[src/rtl/cam_add_sequencer_if.sv]
// Request/response handshake bundle for the CAM-lookup adder sequencer.
interface cam_add_sequencer_if #(
  parameter int unsigned WIDTH = 4
);
  logic             in_valid;
  logic             in_ready;
  logic [WIDTH-1:0] a;
  logic [WIDTH-1:0] b;
  logic             cin;
  logic             out_valid;
  logic             out_ready;
  logic [WIDTH-1:0] sum;
  logic             cout;

  modport master (
    output in_valid, a, b, cin, out_ready,
    input  in_ready, out_valid, sum, cout
  );

  modport slave (
    input  in_valid, a, b, cin, out_ready,
    output in_ready, out_valid, sum, cout
  );
endinterface

[src/rtl/cam_add_sequencer.sv]
// Sequenced CAM-table adder: ripples one operand bit per cycle through a programmable
// 8-entry {a,b,c} -> {carry,sum} table and returns the result over a valid/ready handshake.
module cam_add_sequencer #(
   parameter int unsigned WIDTH    = 4,
   parameter int unsigned NUM_CELL = 8
) (
   input  logic        clk,
   input  logic        rst,
   input  logic        cfg_we,
   input  logic [2:0]  cfg_addr,
   input  logic [1:0]  cfg_data,
   output logic        cfg_err,
   output logic        tbl_ready,
   output logic        busy,
   output logic [15:0] op_count,
   cam_add_sequencer_if.slave io
);

   localparam int unsigned IdxW = (WIDTH > 1) ? $clog2(WIDTH) : 1;
   localparam logic [IdxW-1:0] LastIdx = IdxW'(WIDTH - 1);

   typedef enum logic [1:0] {StIdle, StRun, StDone} state_e;

   state_e                state_q, state_d;
   logic [1:0]            tbl_q [NUM_CELL];
   logic [1:0]            tbl_d [NUM_CELL];
   logic [NUM_CELL-1:0]   mask_q, mask_d;
   logic [WIDTH-1:0]      a_q, a_d, b_q, b_d;
   logic [WIDTH-1:0]      sum_q, sum_d;
   logic                  carry_q, carry_d;
   logic [IdxW-1:0]       idx_q, idx_d;
   logic [WIDTH-1:0]      res_sum_q, res_sum_d;
   logic                  res_cout_q, res_cout_d;
   logic                  cfg_err_q, cfg_err_d;
   logic [15:0]           op_count_q, op_count_d;
   logic [2:0]            key;
   logic [1:0]            ent;

   always_comb begin
      state_d    = state_q;
      tbl_d      = tbl_q;
      mask_d     = mask_q;
      a_d        = a_q;
      b_d        = b_q;
      sum_d      = sum_q;
      carry_d    = carry_q;
      idx_d      = idx_q;
      res_sum_d  = res_sum_q;
      res_cout_d = res_cout_q;
      cfg_err_d  = 1'b0;
      op_count_d = op_count_q;
      key        = 3'b000;
      ent        = 2'b00;
      unique case (state_q)
         StIdle: begin
            if (cfg_we) begin
               tbl_d[cfg_addr]  = cfg_data;
               mask_d[cfg_addr] = 1'b1;
            end
            // Acceptance uses the pre-edge mask; the first lookup sees the post-write table.
            if (io.in_valid && tbl_ready) begin
               a_d     = io.a;
               b_d     = io.b;
               carry_d = io.cin;
               idx_d   = '0;
               sum_d   = '0;
               state_d = StRun;
            end
         end
         StRun: begin
            cfg_err_d    = cfg_we;
            key          = {a_q[idx_q], b_q[idx_q], carry_q};
            ent          = tbl_q[key];
            sum_d[idx_q] = ent[0];
            carry_d      = ent[1];
            if (idx_q == LastIdx) begin
               res_sum_d  = sum_d;
               res_cout_d = ent[1];
               state_d    = StDone;
            end else begin
               idx_d = idx_q + IdxW'(1);
            end
         end
         StDone: begin
            cfg_err_d = cfg_we;
            if (io.out_ready) begin
               op_count_d = op_count_q + 16'd1;
               state_d    = StIdle;
            end
         end
         default: state_d = StIdle;
      endcase
   end

   always_ff @(posedge clk or negedge rst) begin
      if (!rst) begin
         state_q    <= StIdle;
         for (int i = 0; i < NUM_CELL; i++) tbl_q[i] <= 2'b00;
         mask_q     <= '0;
         a_q        <= '0;
         b_q        <= '0;
         sum_q      <= '0;
         carry_q    <= 1'b0;
         idx_q      <= '0;
         res_sum_q  <= '0;
         res_cout_q <= 1'b0;
         cfg_err_q  <= 1'b0;
         op_count_q <= 16'd0;
      end else begin
         state_q    <= state_d;
         tbl_q      <= tbl_d;
         mask_q     <= mask_d;
         a_q        <= a_d;
         b_q        <= b_d;
         sum_q      <= sum_d;
         carry_q    <= carry_d;
         idx_q      <= idx_d;
         res_sum_q  <= res_sum_d;
         res_cout_q <= res_cout_d;
         cfg_err_q  <= cfg_err_d;
         op_count_q <= op_count_d;
      end
   end

   assign tbl_ready    = &mask_q;
   assign io.in_ready  = (state_q == StIdle) && tbl_ready;
   assign io.out_valid = (state_q == StDone);
   assign io.sum       = res_sum_q;
   assign io.cout      = res_cout_q;
   assign busy         = (state_q != StIdle);
   assign cfg_err      = cfg_err_q;
   assign op_count     = op_count_q;

endmodule

[src/flat_wrapper.sv]
// flat-port wrapper written by rule: the top's interface ports become plain ports
module cam_add_sequencer_flat 
#(
   parameter int unsigned WIDTH    = 4,
   parameter int unsigned NUM_CELL = 8
)
  (clk, rst, cfg_we, cfg_addr, cfg_data, cfg_err, tbl_ready, busy, op_count, io_in_valid, io_a, io_b, io_cin, io_out_ready, io_in_ready, io_out_valid, io_sum, io_cout);
  cam_add_sequencer_if #(.WIDTH(WIDTH)) io_i ();
  input  logic clk;
  input  logic rst;
  input  logic cfg_we;
  input  logic [2:0] cfg_addr;
  input  logic [1:0] cfg_data;
  output logic cfg_err;
  output logic tbl_ready;
  output logic busy;
  output logic [15:0] op_count;
  input wire logic [$bits(io_i.in_valid)-1:0] io_in_valid;
  input wire logic [$bits(io_i.a)-1:0] io_a;
  input wire logic [$bits(io_i.b)-1:0] io_b;
  input wire logic [$bits(io_i.cin)-1:0] io_cin;
  input wire logic [$bits(io_i.out_ready)-1:0] io_out_ready;
  output wire logic [$bits(io_i.in_ready)-1:0] io_in_ready;
  output wire logic [$bits(io_i.out_valid)-1:0] io_out_valid;
  output wire logic [$bits(io_i.sum)-1:0] io_sum;
  output wire logic [$bits(io_i.cout)-1:0] io_cout;
  assign io_i.in_valid = io_in_valid;
  assign io_i.a = io_a;
  assign io_i.b = io_b;
  assign io_i.cin = io_cin;
  assign io_i.out_ready = io_out_ready;
  assign io_in_ready = io_i.in_ready;
  assign io_out_valid = io_i.out_valid;
  assign io_sum = io_i.sum;
  assign io_cout = io_i.cout;
  cam_add_sequencer #(.WIDTH(WIDTH), .NUM_CELL(NUM_CELL)) u_core (.clk(clk), .rst(rst), .cfg_we(cfg_we), .cfg_addr(cfg_addr), .cfg_data(cfg_data), .cfg_err(cfg_err), .tbl_ready(tbl_ready), .busy(busy), .op_count(op_count), .io(io_i));
endmodule
[config.mk]
export PLATFORM = ihp-sg13g2
export DESIGN_NAME = cam_add_sequencer_flat
export DESIGN_NICKNAME = d
export VERILOG_FILES = /design/src/rtl/cam_add_sequencer_if.sv /design/src/rtl/cam_add_sequencer.sv /design/src/flat_wrapper.sv
export SDC_FILE = /design/constraint.sdc
export NUM_CORES = 1
export LEC_CHECK = 0
export BUFFER_PORTS_ARGS = -buffer_cell sg13g2_buf_2
export CORE_MARGIN = 22
export CORE_UTILIZATION = 45
export DETAILED_ROUTE_END_ITERATION = 7
export GPL_TIMING_DRIVEN = 0
export PLACE_DENSITY = 0.76
export SYNTH_ARGS = -nofsm -noshare
export SYNTH_HDL_FRONTEND = slang
export SYNTH_SLANG_ARGS = --single-unit
[constraint.sdc]
create_clock -name clk -period 3.1 [get_ports clk]
set_clock_uncertainty 0.1 [all_clocks]
set_input_delay 0.62 -clock clk [delete_from_list [all_inputs] [get_ports clk]]
set_output_delay 0.62 -clock clk [all_outputs]
set_load 0.01 [all_outputs]
==> results of run 1 <==
-- synthesized netlist by cell type, types with 2 or more instances --
cell type,instances
sg13g2_dfrbpq_1,62
sg13g2_mux2_1,29
sg13g2_nand2_1,12
sg13g2_xnor2_1,12
sg13g2_inv_1,9
sg13g2_nand2b_1,9
sg13g2_nand3_1,9
sg13g2_o21ai_1,8
sg13g2_nand4_1,7
sg13g2_mux4_1,6
sg13g2_nor2b_1,6
sg13g2_a21oi_1,5
sg13g2_and2_1,5
sg13g2_nor2_1,5
sg13g2_xor2_1,4
sg13g2_and3_1,2
sg13g2_and4_1,2
sg13g2_buf_4,2
sg13g2_buf_8,2
sg13g2_nor4_1,2
sg13g2_or2_1,2
-- layer usage --
| metal | vias to the layer above | track usage, % | wire length (um) |
|---|---|---|---|
| Metal1 | 954 | - | - |
| Metal2 | 810 | 14.2 | 4870 |
| Metal3 | 30 | 7.82 | 3220 |
| Metal4 | 0 | 0.0211 | 100 |
| Metal5 | - | 0 | 0 |
-- worst min path at each step --
stage / slack (ps) / cells after the start / to
finish: 180 / 1 / u_core.op_count[15]$_DFFE_PN0P_
global route: 190 / 1 / u_core.op_count[15]$_DFFE_PN0P_
CTS: 180 / 1 / u_core.op_count[15]$_DFFE_PN0P_
detailed placement: 170 / 1 / u_core.op_count[15]$_DFFE_PN0P_
global placement: 170 / 1 / u_core.op_count[15]$_DFFE_PN0P_
floorplan: 160 / 1 / u_core.mask_q[2]$_DFFE_PN0P_
-- cell families after synthesis --
kind of cell | synth area share [%]
and+or+nand+nor | 12.5
DFF | 61.2
muxes | 15.6
AOI/OAI and AO/OA | 3.14
xor gates and xnor gates | 4.68
buffers and inverters | 2.85
-- sequential cells by signal, indices dropped and copies added, names as in the netlist --
name,cells
u_core.io.sum,4
u_core.idx_q,2
u_core.io.cout,1
u_core.sum_q,3
u_core.state_q,2
u_core.cfg_err,1
u_core.tbl_q,16
u_core.a_q,4
u_core.carry_q,1
u_core.mask_q,8
u_core.op_count,16
u_core.b_q,4
-- critical path: cells and delay by family (launching register included) --
kind,cells,cell delay [ps]
DFF,1,180
buffers and inverters,1,80
and+or+nand+nor,3,570
-- cell type report --
| class | instances | area share, % |
|---|---|---|
| sequential | 62 | 51.8 |
| clock inverter | 2 | 0.186 |
| clock buffer | 17 | 6.69 |
| multi-input combinational | 134 | 30.5 |
| timing repair buffer | 57 | 8.42 |
| buffer | 5 | 1.46 |
| inverter | 10 | 0.960 |
-- power groups by stage --
stage / clock network, uW / registers, uW / logic (uW)
after floorplan: 0 / 1520 / 496
after global placement: 0 / 1540 / 641
after detailed placement: 0 / 1540 / 666
after CTS: 622 / 1530 / 667
after global routing: 652 / 1550 / 710
final: 610 / 1530 / 661
-- through the flow --
stage	cell area [sq um]	instances	power [uW]	worst slack, ps	hold slack, ps
2_1_floorplan	4960	211	2010	1660	163
3_3_place_gp	5360	255	2180	1380	170
3_5_place_dp	5460	268	2210	1320	173
4_1_cts	5860	287	2820	1180	182
5_1_grt	5860	287	2910	1090	189
6_report	5860	287	2800	1220	178
==> out/qor.yml, run 1 <==
place:
  port_buffer_count: 44
  detailed_placer_s_ending_hpwl_mm: 6.30
  place_congestion: 0.489
setup_path:
  critPathMaxFanout: 4
  timing.critical_path.to_type: "primary output"
  setup.reg_to_reg.worst_slack_ps: 1520
  setup.worst_path.start_class: "flip-flop"
  r2r.worst_path.cells: 8
  worstPathArrival_ps: 1160
  crit_chain: "nand4_1 > nor2_1 > and2_1 > buf_2"
  timing.critical_path.to: "io_in_ready"
  cp_slowest_stage_delay_ps: 230
  crit_start: "u_core.mask_q[4]$_DFFE_PN0P_"
  crit_type: "reg -> out"
  crit_slowest_cell: "sg13g2_nand4_1"
  timing.critical_path.required_ps: 2380
  regToRegEndpoint: "u_core.sum_q[0]$_DFFE_PN0P_"
  r2r-start: "u_core.idx_q[0]$_DFFE_PN0P_"
synth:
  synth.area.top_cells: "sg13g2_dfrbpq_1 (61%), sg13g2_mux2_1 (11%), sg13g2_mux4_1 (4.6%), sg13g2_xnor2_1 (3.5%), sg13g2_nand2_1 (1.8%)"
  ys_ff_latch: 62
  avgSynthCellArea_sq_um: 23.5
  synthDominantCellAreaShare_pct: 61.2
  ys.warnings.count: 1
  netlist_instances: 211
  synth.distinct_cells: 32
  syn_nets: 230
  synth-main-ff-cell: "sg13g2_dfrbpq_1"
  synth.yosys.seq_area_share_pct: 61.2
  yosys.area.top_type: "sg13g2_dfrbpq_1"
  synthesis.area_sq_mm: 0.00496
power:
  sequential_power_share_pct: 54.6
  cellPowerDensity_mw_per_mm2: 477
  power.switching_uw: 576
  internal-power_uw: 2220
  clock_power_share_pct: 21.8
  p_comb_share_pct: 23.6
  power.switching_fraction_pct: 20.6
  vdd_drop_max_mv: 5.90
  leakage_uw: 0.341
floorplanning:
  core_area_sq_mm: 0.0107
  die_h_um: 149
  placement_rows: 27
  floorplan.io_pins: 45
  floorplan.die.width_um: 149
  num_tap_cells: 0
  floorplan.initialDensity_pct: 46.5
  die_area_sq_mm: 0.0222
sta:
  fanout_violations: 1
  final.setup.tns_ps: 0
  timing.max_slew.rel_slack_pct: 84.8
  timing.fmax_ghz: 0.531
  timing_worst_slew_pin_value_ps: 380
  slew_viol_final: 0
  final.min_clock_period_ps: 1880
  grt_setup_unrepaired: "no"
  layout_worst_path_cycle_share_pct: 60.8
  setup-violations-final: 0
  report.final.hold_viol_count: 0
route:
  via_per_inst: 6.25
  initialDrtViolationCount: 76
  drtPass1Iterations: 4
  ant_nets: 0
  routedWlPerCell_um: 28.5
  via_count: 1794
  drcViolationCount: 0
  wl_mm: 8.19
layout:
  final_core_utilization_pct: 54.9
  finalNetCount: 306
  growth_of_design_area_from_synthesis_to_finish_pct: 18.1
  multiInputGateArea_sq_mm: 0.00179
  layout_common_cells: "sg13g2_dfrbpq_1 (62), sg13g2_buf_2 (45), sg13g2_mux2_1 (29)"
  num_antenna_cells: 0
  seq_area_sq_mm: 0.00304
  ratio_of_cells_with_drive_above_1_in_the_final_layout_pct: 25.4
  fillCellCount: 567
  mostFrequentLayoutCell: "sg13g2_dfrbpq_1"
cts:
  clk-insertion-delay-late_ps: 330
  post_cts_resize_count: 0
  clkSlewWorstSetupHoldPaths_ps: 30
  postCtsSetupRepairBufs: 0
  cts_num_sinks: 62
  tritoncts: "built"
  clock_tree.htree_level_count: 4
  cts_buffer_depth: 2
  cts_inserted_buffers: 17
  cts-root-buf: "sg13g2_buf_4"
  post_cts_hold_buffer_count: 0
grt:
  grt_first_pass_wirelength_mm: 12.4
  grt_pass1_vias: 1855
  grt_start_max_net_pins: 17
  antenna_found_initial: 0
  grt_overflow: 0
  globalRouteTotalUtil_pct: 5.30
status:
  failed_checks: "fanout limit"
  run_status: "finished, violations left"
flow_run:
  cap_viol_max_count: 0
hold_path:
  hp-class: "reg -> reg"
  hold_start: "u_core.op_count[15]$_DFFE_PN0P_"
(Power assumes the default switching activity.)
==> inputs of run 2 (changes only) <==
--- a/config.mk
+++ b/config.mk
@@ -10,7 +10,7 @@
 export CORE_UTILIZATION = 45
 export DETAILED_ROUTE_END_ITERATION = 7
 export GPL_TIMING_DRIVEN = 0
-export PLACE_DENSITY = 0.76
+export PLACE_DENSITY = 0.79
 export SYNTH_ARGS = -nofsm -noshare
 export SYNTH_HDL_FRONTEND = slang
 export SYNTH_SLANG_ARGS = --single-unit
==> constraint.sdc (replaced) <==
create_clock -name clk -period 1.7 [get_ports clk]
set_clock_uncertainty 0.1 [all_clocks]
set_input_delay 0.34 -clock clk [delete_from_list [all_inputs] [get_ports clk]]
set_output_delay 0.34 -clock clk [all_outputs]
set_load 0.01 [all_outputs]
==> run 2 against run 1 <==
- the run still ends with fanout limit unresolved
- cell count shrank 0.35%
- total power grew 82%
- critical endpoint unchanged
- sequential share of layout area is essentially flat
- sequential cell count is the same
- clock power grew 80%
- critical path type unchanged
- worst setup slack lost 1100 ps
==> out/qor.yml, run 2 (synthesis gave the netlist of run 1 again) <==
status:
  run_status: "finished, violations left"
  failed_checks: "fanout limit"
floorplanning:
  die_h_um: 149  # unchanged
  floorplan.initialDensity_pct: 46.5  # unchanged
  core_area_sq_mm: 0.0107  # unchanged
  num_tap_cells: 0  # unchanged
  die_area_sq_mm: 0.0222  # unchanged
  floorplan.die.width_um: 149  # unchanged
  placement_rows: 27  # unchanged
  floorplan.io_pins: 45  # unchanged
setup_path:
  cp_top_family: "simple AND/OR/NAND/NOR gates"
  crit_slowest_cell: "sg13g2_nand4_1"
  timing.critical_path.to: "io_in_ready"
  cp_num_cells: 4  # unchanged
  crit_chain: "nand4_1 > nor2_1 > and2_1 > buf_2"
  cp_slowest_stage_delay_ps: 230  # about the same
  path_buf_inv: 1  # unchanged
  crit_type: "reg -> out"
  regToRegEndpoint: "u_core.a_q[3]$_DFFE_PN0P_"
  timing.critical_path.to_type: "primary output"
  timing.critical_path.required_ps: 1260  # -1120 ps
  r2r.worst_path.cells: 6  # -2
  crit_start: "u_core.mask_q[7]$_DFFE_PN0P_"
  worstPathArrival_ps: 1190  # +30 ps
  setup.worst_path.start_class: "flip-flop"
  r2r-start: "u_core.state_q[1]$_DFFE_PN0P_"
  setup.reg_to_reg.worst_slack_ps: 80  # -1440 ps
  critPathMaxFanout: 4  # unchanged
power:
  cellPowerDensity_mw_per_mm2: 870  # +82%
  leakage_uw: 0.342  # +0.34%
  vdd_drop_max_mv: 11.2  # +90%
layout:
  ratio_of_cells_with_drive_above_1_in_the_final_layout_pct: 25.9  # +0.44 points
  fillCellCount: 562  # -0.88%
  mostFrequentLayoutCell: "sg13g2_dfrbpq_1"
  num_antenna_cells: 0  # unchanged
  layout_common_cells: "sg13g2_dfrbpq_1 (62), sg13g2_buf_2 (46), sg13g2_mux2_1 (29)"
  post-route-cell-area_sq_mm: 0.00586  # about the same
  final-instance-count-excl-fill: 286  # -0.35%
  finalNetCount: 305  # -0.33%
  growth_of_design_area_from_synthesis_to_finish_pct: 17.9  # about the same
route:
  drcViolationCount: 0  # unchanged
  ant_nets: 0  # unchanged
  initialDrtViolationCount: 66  # -13%
  wl_mm: 8.21  # +0.27%
  via_count: 1743  # -2.8%
  routedWlPerCell_um: 28.7  # +0.62%
  drtPass1Iterations: 5  # +1
  via_per_inst: 6.09  # -2.5%
sta:
  layout_worst_path_cycle_share_pct: 96.0
  timing_worst_slew_pin_value_ps: 314  # -66.2 ps
  slew_viol_final: 0  # unchanged
  setup-violations-final: 0  # unchanged
  layout_setup_ws_ps: 67.7  # -1150 ps
  final.min_clock_period_ps: 1630
  grt_setup_unrepaired: "yes"
  timing.max_slew.rel_slack_pct: 87.5  # +2.6 points
  fanout_violations: 1  # unchanged
  report.final.hold_viol_count: 0  # unchanged
  final.setup.tns_ps: 0  # unchanged
  timing.fmax_ghz: 0.613
flow_run:
  cap_viol_max_count: 0  # unchanged
place:
  dpl_worst_slack_ps: 73.9  # -1240 ps
  detailed_placer_s_ending_hpwl_mm: 6.47  # +2.7%
  place_congestion: 0.513  # +4.9%
  port_buffer_count: 44  # unchanged
  dp.cells: 267  # -0.37%
  dpl-instance-area_sq_mm: 0.00545  # -0.13%
hold_path:
  hp-class: "in -> reg"
grt:
  antenna_found_initial: 0  # unchanged
  grt_overflow: 0  # unchanged
  grt_start_max_net_pins: 17  # unchanged
  grt_first_pass_wirelength_mm: 12.6  # +1.4%
  globalRouteTotalUtil_pct: 5.31  # +0.0091 points
  grt_pass1_vias: 1886  # +1.7%
cts:
  cts_num_sinks: 62  # unchanged
  post_cts_hold_buffer_count: 0  # unchanged
  clkSlewWorstSetupHoldPaths_ps: 30  # about the same
  cts_buffer_depth: 2  # unchanged
  clk-insertion-delay-late_ps: 320  # about the same
  cts-root-buf: "sg13g2_buf_4"
  tritoncts: "built"
  clock_tree.htree_level_count: 4  # unchanged
  post_cts_resize_count: 0  # unchanged
  postCtsSetupRepairBufs: 0  # unchanged
  cts_inserted_buffers: 17  # unchanged
==> run 2: cell count changes in the layout (fill, tap and decap cells not counted) <==
cell | previous run | this run
sg13g2_buf_2 | 45 | 46
sg13g2_buf_1 | 13 | 11
==> run 2: worst reg2reg max path: stages, from the launching register on <==
cell,delay (ps)
sg13g2_dfrbpq_1,240
sg13g2_nor2_1,180
sg13g2_inv_1,100
sg13g2_nor4_1,280
sg13g2_buf_4,180
sg13g2_buf_1,210
sg13g2_mux2_1,210
==> run 2: routing by layer <==
metal | GRT usage, % | part of all wire (%) | routed length (um) | up-vias
Metal4 | 0 | 2.2 | 179 | 0
Metal5 | 0 | 0 | 0 | -
Metal1 | - | - | - | 948
Metal3 | 8.59 | 44 | 3640 | 29
Metal2 | 13.2 | 54 | 4390 | 766
==> run 2: stage by stage <==
stage / hold WS [ps] / utilization [%] / power, uW
2_1_floorplan: 163 / - / 3670
3_3_place_gp: 169 / 50.2 / 3970
3_5_place_dp: 175 / 51.0 / 4030
4_1_cts: 58.7 / 54.8 / 5150
5_1_grt: 46.6 / 54.8 / 5320
6_report: 74.6 / 54.8 / 5090
==> run 2: layout make-up <==
type                    count  area (sq um)  share of cell area (%)
clock buffers              17           392                    6.69
clock inverters             2          10.9                   0.186
inverters                  10          56.2                   0.961
repair buffers             56           488                    8.34
plain buffers               5          85.3                    1.46
flip-flops and latches     62          3040                    51.9
multi-input cells         134          1790                    30.5
==> run 2: power by group <==
group,internal (uW),switching (uW),total [uW]
Combinational,726,481,1210
Clock,709,390,1100
Sequential,2620,169,2790
==> run 2: worst min path at each step <==
stage | start | to | slack (ps) | cells past startpoint
5_1_grt | cfg_we | u_core.cfg_err$_DFF_PN0_ | 50 | 3
2_1_floorplan | u_core.mask_q[2]$_DFFE_PN0P_ | u_core.mask_q[2]$_DFFE_PN0P_ | 160 | 1
3_5_place_dp | u_core.mask_q[2]$_DFFE_PN0P_ | u_core.mask_q[2]$_DFFE_PN0P_ | 180 | 1
6_report | cfg_we | u_core.cfg_err$_DFF_PN0_ | 70 | 3
4_1_cts | cfg_we | u_core.cfg_err$_DFF_PN0_ | 60 | 3
3_3_place_gp | u_core.op_count[15]$_DFFE_PN0P_ | u_core.op_count[15]$_DFFE_PN0P_ | 170 | 1
==> inputs of run 3 (changes only) <==
--- a/config.mk
+++ b/config.mk
@@ -6,7 +6,6 @@
 export NUM_CORES = 1
 export LEC_CHECK = 0
 export BUFFER_PORTS_ARGS = -buffer_cell sg13g2_buf_2
-export CORE_MARGIN = 22
 export CORE_UTILIZATION = 45
 export DETAILED_ROUTE_END_ITERATION = 7
 export GPL_TIMING_DRIVEN = 0
==> run 3 against run 2 <==
- the run still ends with fanout limit unresolved
- maximum frequency rose by 2.0%
- combinational power barely moved
- critical path depth rose by 2
- worst hold slack got worse by 4.1 ps
- first-iteration DRC count rose by 45%
- die area fell by 12%
- routed wire length fell by 2.8%
- global-route usage rose by 0.76 points
- via count fell by 0.23%
- register-to-register slack improved by 20 ps
- critical path type is now reg -> reg
- largest power group unchanged
==> out/qor.yml, run 3 (synthesis gave the netlist of run 1 again) <==
status:
  run_status: "finished, violations left"
  failed_checks: "fanout limit"
route:
  via_per_inst: 6.04  # -0.92%
  metal2Wirelength_mm: 4.23  # -3.6%
  wl_mm: 7.98  # -2.8%
  via_count: 1739  # -0.23%
  wl_metal3_mm: 3.70  # +1.7%
  drtPass1Iterations: 4  # -1
  ant_nets: 0  # unchanged
  metal4RoutedLength_um: 46  # -74%
  drcViolationCount: 0  # unchanged
  initialDrtViolationCount: 96  # +45%
  routedWlPerCell_um: 27.7  # -3.5%
power:
  vdd_drop_max_mv: 5.34  # -52%
  leakage_uw: 0.341  # -0.56%
  p_comb_share_pct: 23.7  # about the same
  clock_power_share_pct: 21.6  # about the same
  cellPowerDensity_mw_per_mm2: 870  # about the same
  post-layout-total-power_uw: 5110  # +0.41%
  power.switching_fraction_pct: 20.6  # +0.15 points
  power.switching_uw: 1050  # +1.1%
  sequential_power_share_pct: 54.6  # about the same
  internal-power_uw: 4060  # +0.23%
grt:
  grt_start_max_net_pins: 17  # unchanged
  globalRouteTotalUtil_pct: 6.07  # +0.76 points
  grt_pass1_vias: 1960  # +3.9%
  antenna_found_initial: 0  # unchanged
  grt_first_pass_wirelength_mm: 12.9  # +1.9%
  grt_overflow: 0  # unchanged
layout:
  finalNetCount: 307  # +0.66%
  num_antenna_cells: 0  # unchanged
  post-route-cell-area_sq_mm: 0.00588  # +0.40%
  layout_common_cells: "sg13g2_dfrbpq_1 (62), sg13g2_buf_2 (45), sg13g2_mux2_1 (29)"
  growth_of_design_area_from_synthesis_to_finish_pct: 18.4
  ratio_of_cells_with_drive_above_1_in_the_final_layout_pct: 26.0  # +0.17 points
  final_core_utilization_pct: 55.0  # +0.22 points
  final-instance-count-excl-fill: 288  # +0.70%
  mostFrequentLayoutCell: "sg13g2_dfrbpq_1"
place:
  detailed_placer_s_ending_hpwl_mm: 6.07  # -6.1%
  place_congestion: 0.469  # -8.4%
  dpl-instance-area_sq_mm: 0.00546  # +0.13%
  port_buffer_count: 44  # unchanged
  dp.cells: 268  # +0.37%
  dpl_worst_slack_ps: 109  # +35.1 ps
sta:
  final.min_clock_period_ps: 1600  # -32.5 ps
  layout_setup_ws_ps: 100  # +32.5 ps
  fanout_violations: 1  # unchanged
  layout_worst_path_cycle_share_pct: 94.1  # -1.9 points
  timing.fmax_ghz: 0.625  # +2.0%
  timing_worst_slew_pin_value_ps: 293  # -20.4 ps
  setup-violations-final: 0  # unchanged
  slew_viol_final: 0  # unchanged
  grt_setup_unrepaired: "yes"
  timing.max_slew.rel_slack_pct: 88.3  # +0.81 points
  report.final.hold_viol_count: 0  # unchanged
hold_path:
  hp-class: "in -> reg"
setup_path:
  setup.worst_path.start_class: "flip-flop"
  timing.critical_path.to_type: "flip-flop"
  timing.critical_path.required_ps: 1810  # +550 ps
  critPathMaxFanout: 8  # +4
  crit_type: "reg -> reg"
  worstPathArrival_ps: 1710  # +520 ps
cts:
  cts_inserted_buffers: 17  # unchanged
  cts_buffer_depth: 2  # unchanged
  cts_num_sinks: 62  # unchanged
  tritoncts: "built"
  cts-root-buf: "sg13g2_buf_4"
  post_cts_hold_buffer_count: 0  # unchanged
  clock_tree.htree_level_count: 4  # unchanged
  clkSlewWorstSetupHoldPaths_ps: 30  # about the same
  clk-insertion-delay-late_ps: 330  # about the same
floorplanning:
  core_area_sq_mm: 0.0107  # unchanged
  floorplan.die.width_um: 140  # -6.0%
  placement_rows: 27  # unchanged
  num_tap_cells: 0  # unchanged
  floorplan.initialDensity_pct: 46.5  # unchanged
  die_area_sq_mm: 0.0196  # -12%
  die_h_um: 140  # -6.0%
  floorplan.io_pins: 45  # unchanged
flow_run:
  cap_viol_max_count: 0  # unchanged
run 3: cell count changes in the layout (fill, tap and decap cells not counted):
cell,delta
sg13g2_buf_1,+2
sg13g2_buf_2,-1
sg13g2_buf_4,+1
sg13g2_nor2_1,-1
sg13g2_nor2_2,+1
run 3: what timing repair did:
action                                  4_1_cts  5_1_grt
setup buffers                                 0        1
endpoints found under the setup margin        0        8
resized for setup                             0        1
run 3: final cells by class:
type | instances | area [sq um]
repair buffers | 58 | 508
inverters | 10 | 56.2
plain buffers | 5 | 85.3
flip-flops and latches | 62 | 3040
fillers | 570 | 4800
clock inverters | 2 | 10.9
clock buffers | 17 | 392
multi-input cells | 134 | 1790
run 3: final timing paths:
kind	endpoint	depth (start not counted)	from	slack [ps]
setup / recovery	u_core.a_q[3]$_DFFE_PN0P_	6	u_core.state_q[1]$_DFFE_PN0P_	100
hold / removal	u_core.state_q[1]$_DFFE_PN0P_	2	io_out_ready	70
setup reg to reg	u_core.a_q[3]$_DFFE_PN0P_	6	u_core.state_q[1]$_DFFE_PN0P_	100
hold reg to reg	u_core.mask_q[5]$_DFFE_PN0P_	1	u_core.mask_q[5]$_DFFE_PN0P_	180
max in group asynchronous	u_core.a_q[3]$_DFFE_PN0P_	4	rst	700
min in group asynchronous	u_core.tbl_q[12]$_DFFE_PN0P_	3	rst	390
run 3: critical path, stage by stage (launching register included):
cell             delay, ps
sg13g2_dfrbpq_1        250
sg13g2_nor2_1          180
sg13g2_inv_1           100
sg13g2_nor4_1          250
sg13g2_buf_4           170
sg13g2_buf_1           200
sg13g2_mux2_1          220
run 3: power by group through the flow:
stage / Clock [uW] / Sequential (uW) / Combinational, uW
3_3_place_gp: 0 / 2800 / 1160
5_1_grt: 1200 / 2840 / 1320
2_1_floorplan: 0 / 2770 / 905
4_1_cts: 1130 / 2800 / 1210
6_report: 1110 / 2790 / 1210
3_5_place_dp: 0 / 2820 / 1210
run 3: metal layers:
| metal | vias up | global-route usage, % | share of wire, % |
|---|---|---|---|
| Metal5 | - | 0 | 0 |
| Metal4 | 0 | 0 | 0.58 |
| Metal3 | 8 | 9.95 | 46 |
| Metal2 | 780 | 14.9 | 53 |
| Metal1 | 951 | - | - |
run 3: stage by stage:
stage / TNS, ps / hold WS (ps)
floorplan: 0 / 163
global placement: 0 / 169
detailed placement: 0 / 176
CTS: 0 / 58.4
global route: -72.7 / 49.1
finish: 0 / 70.4
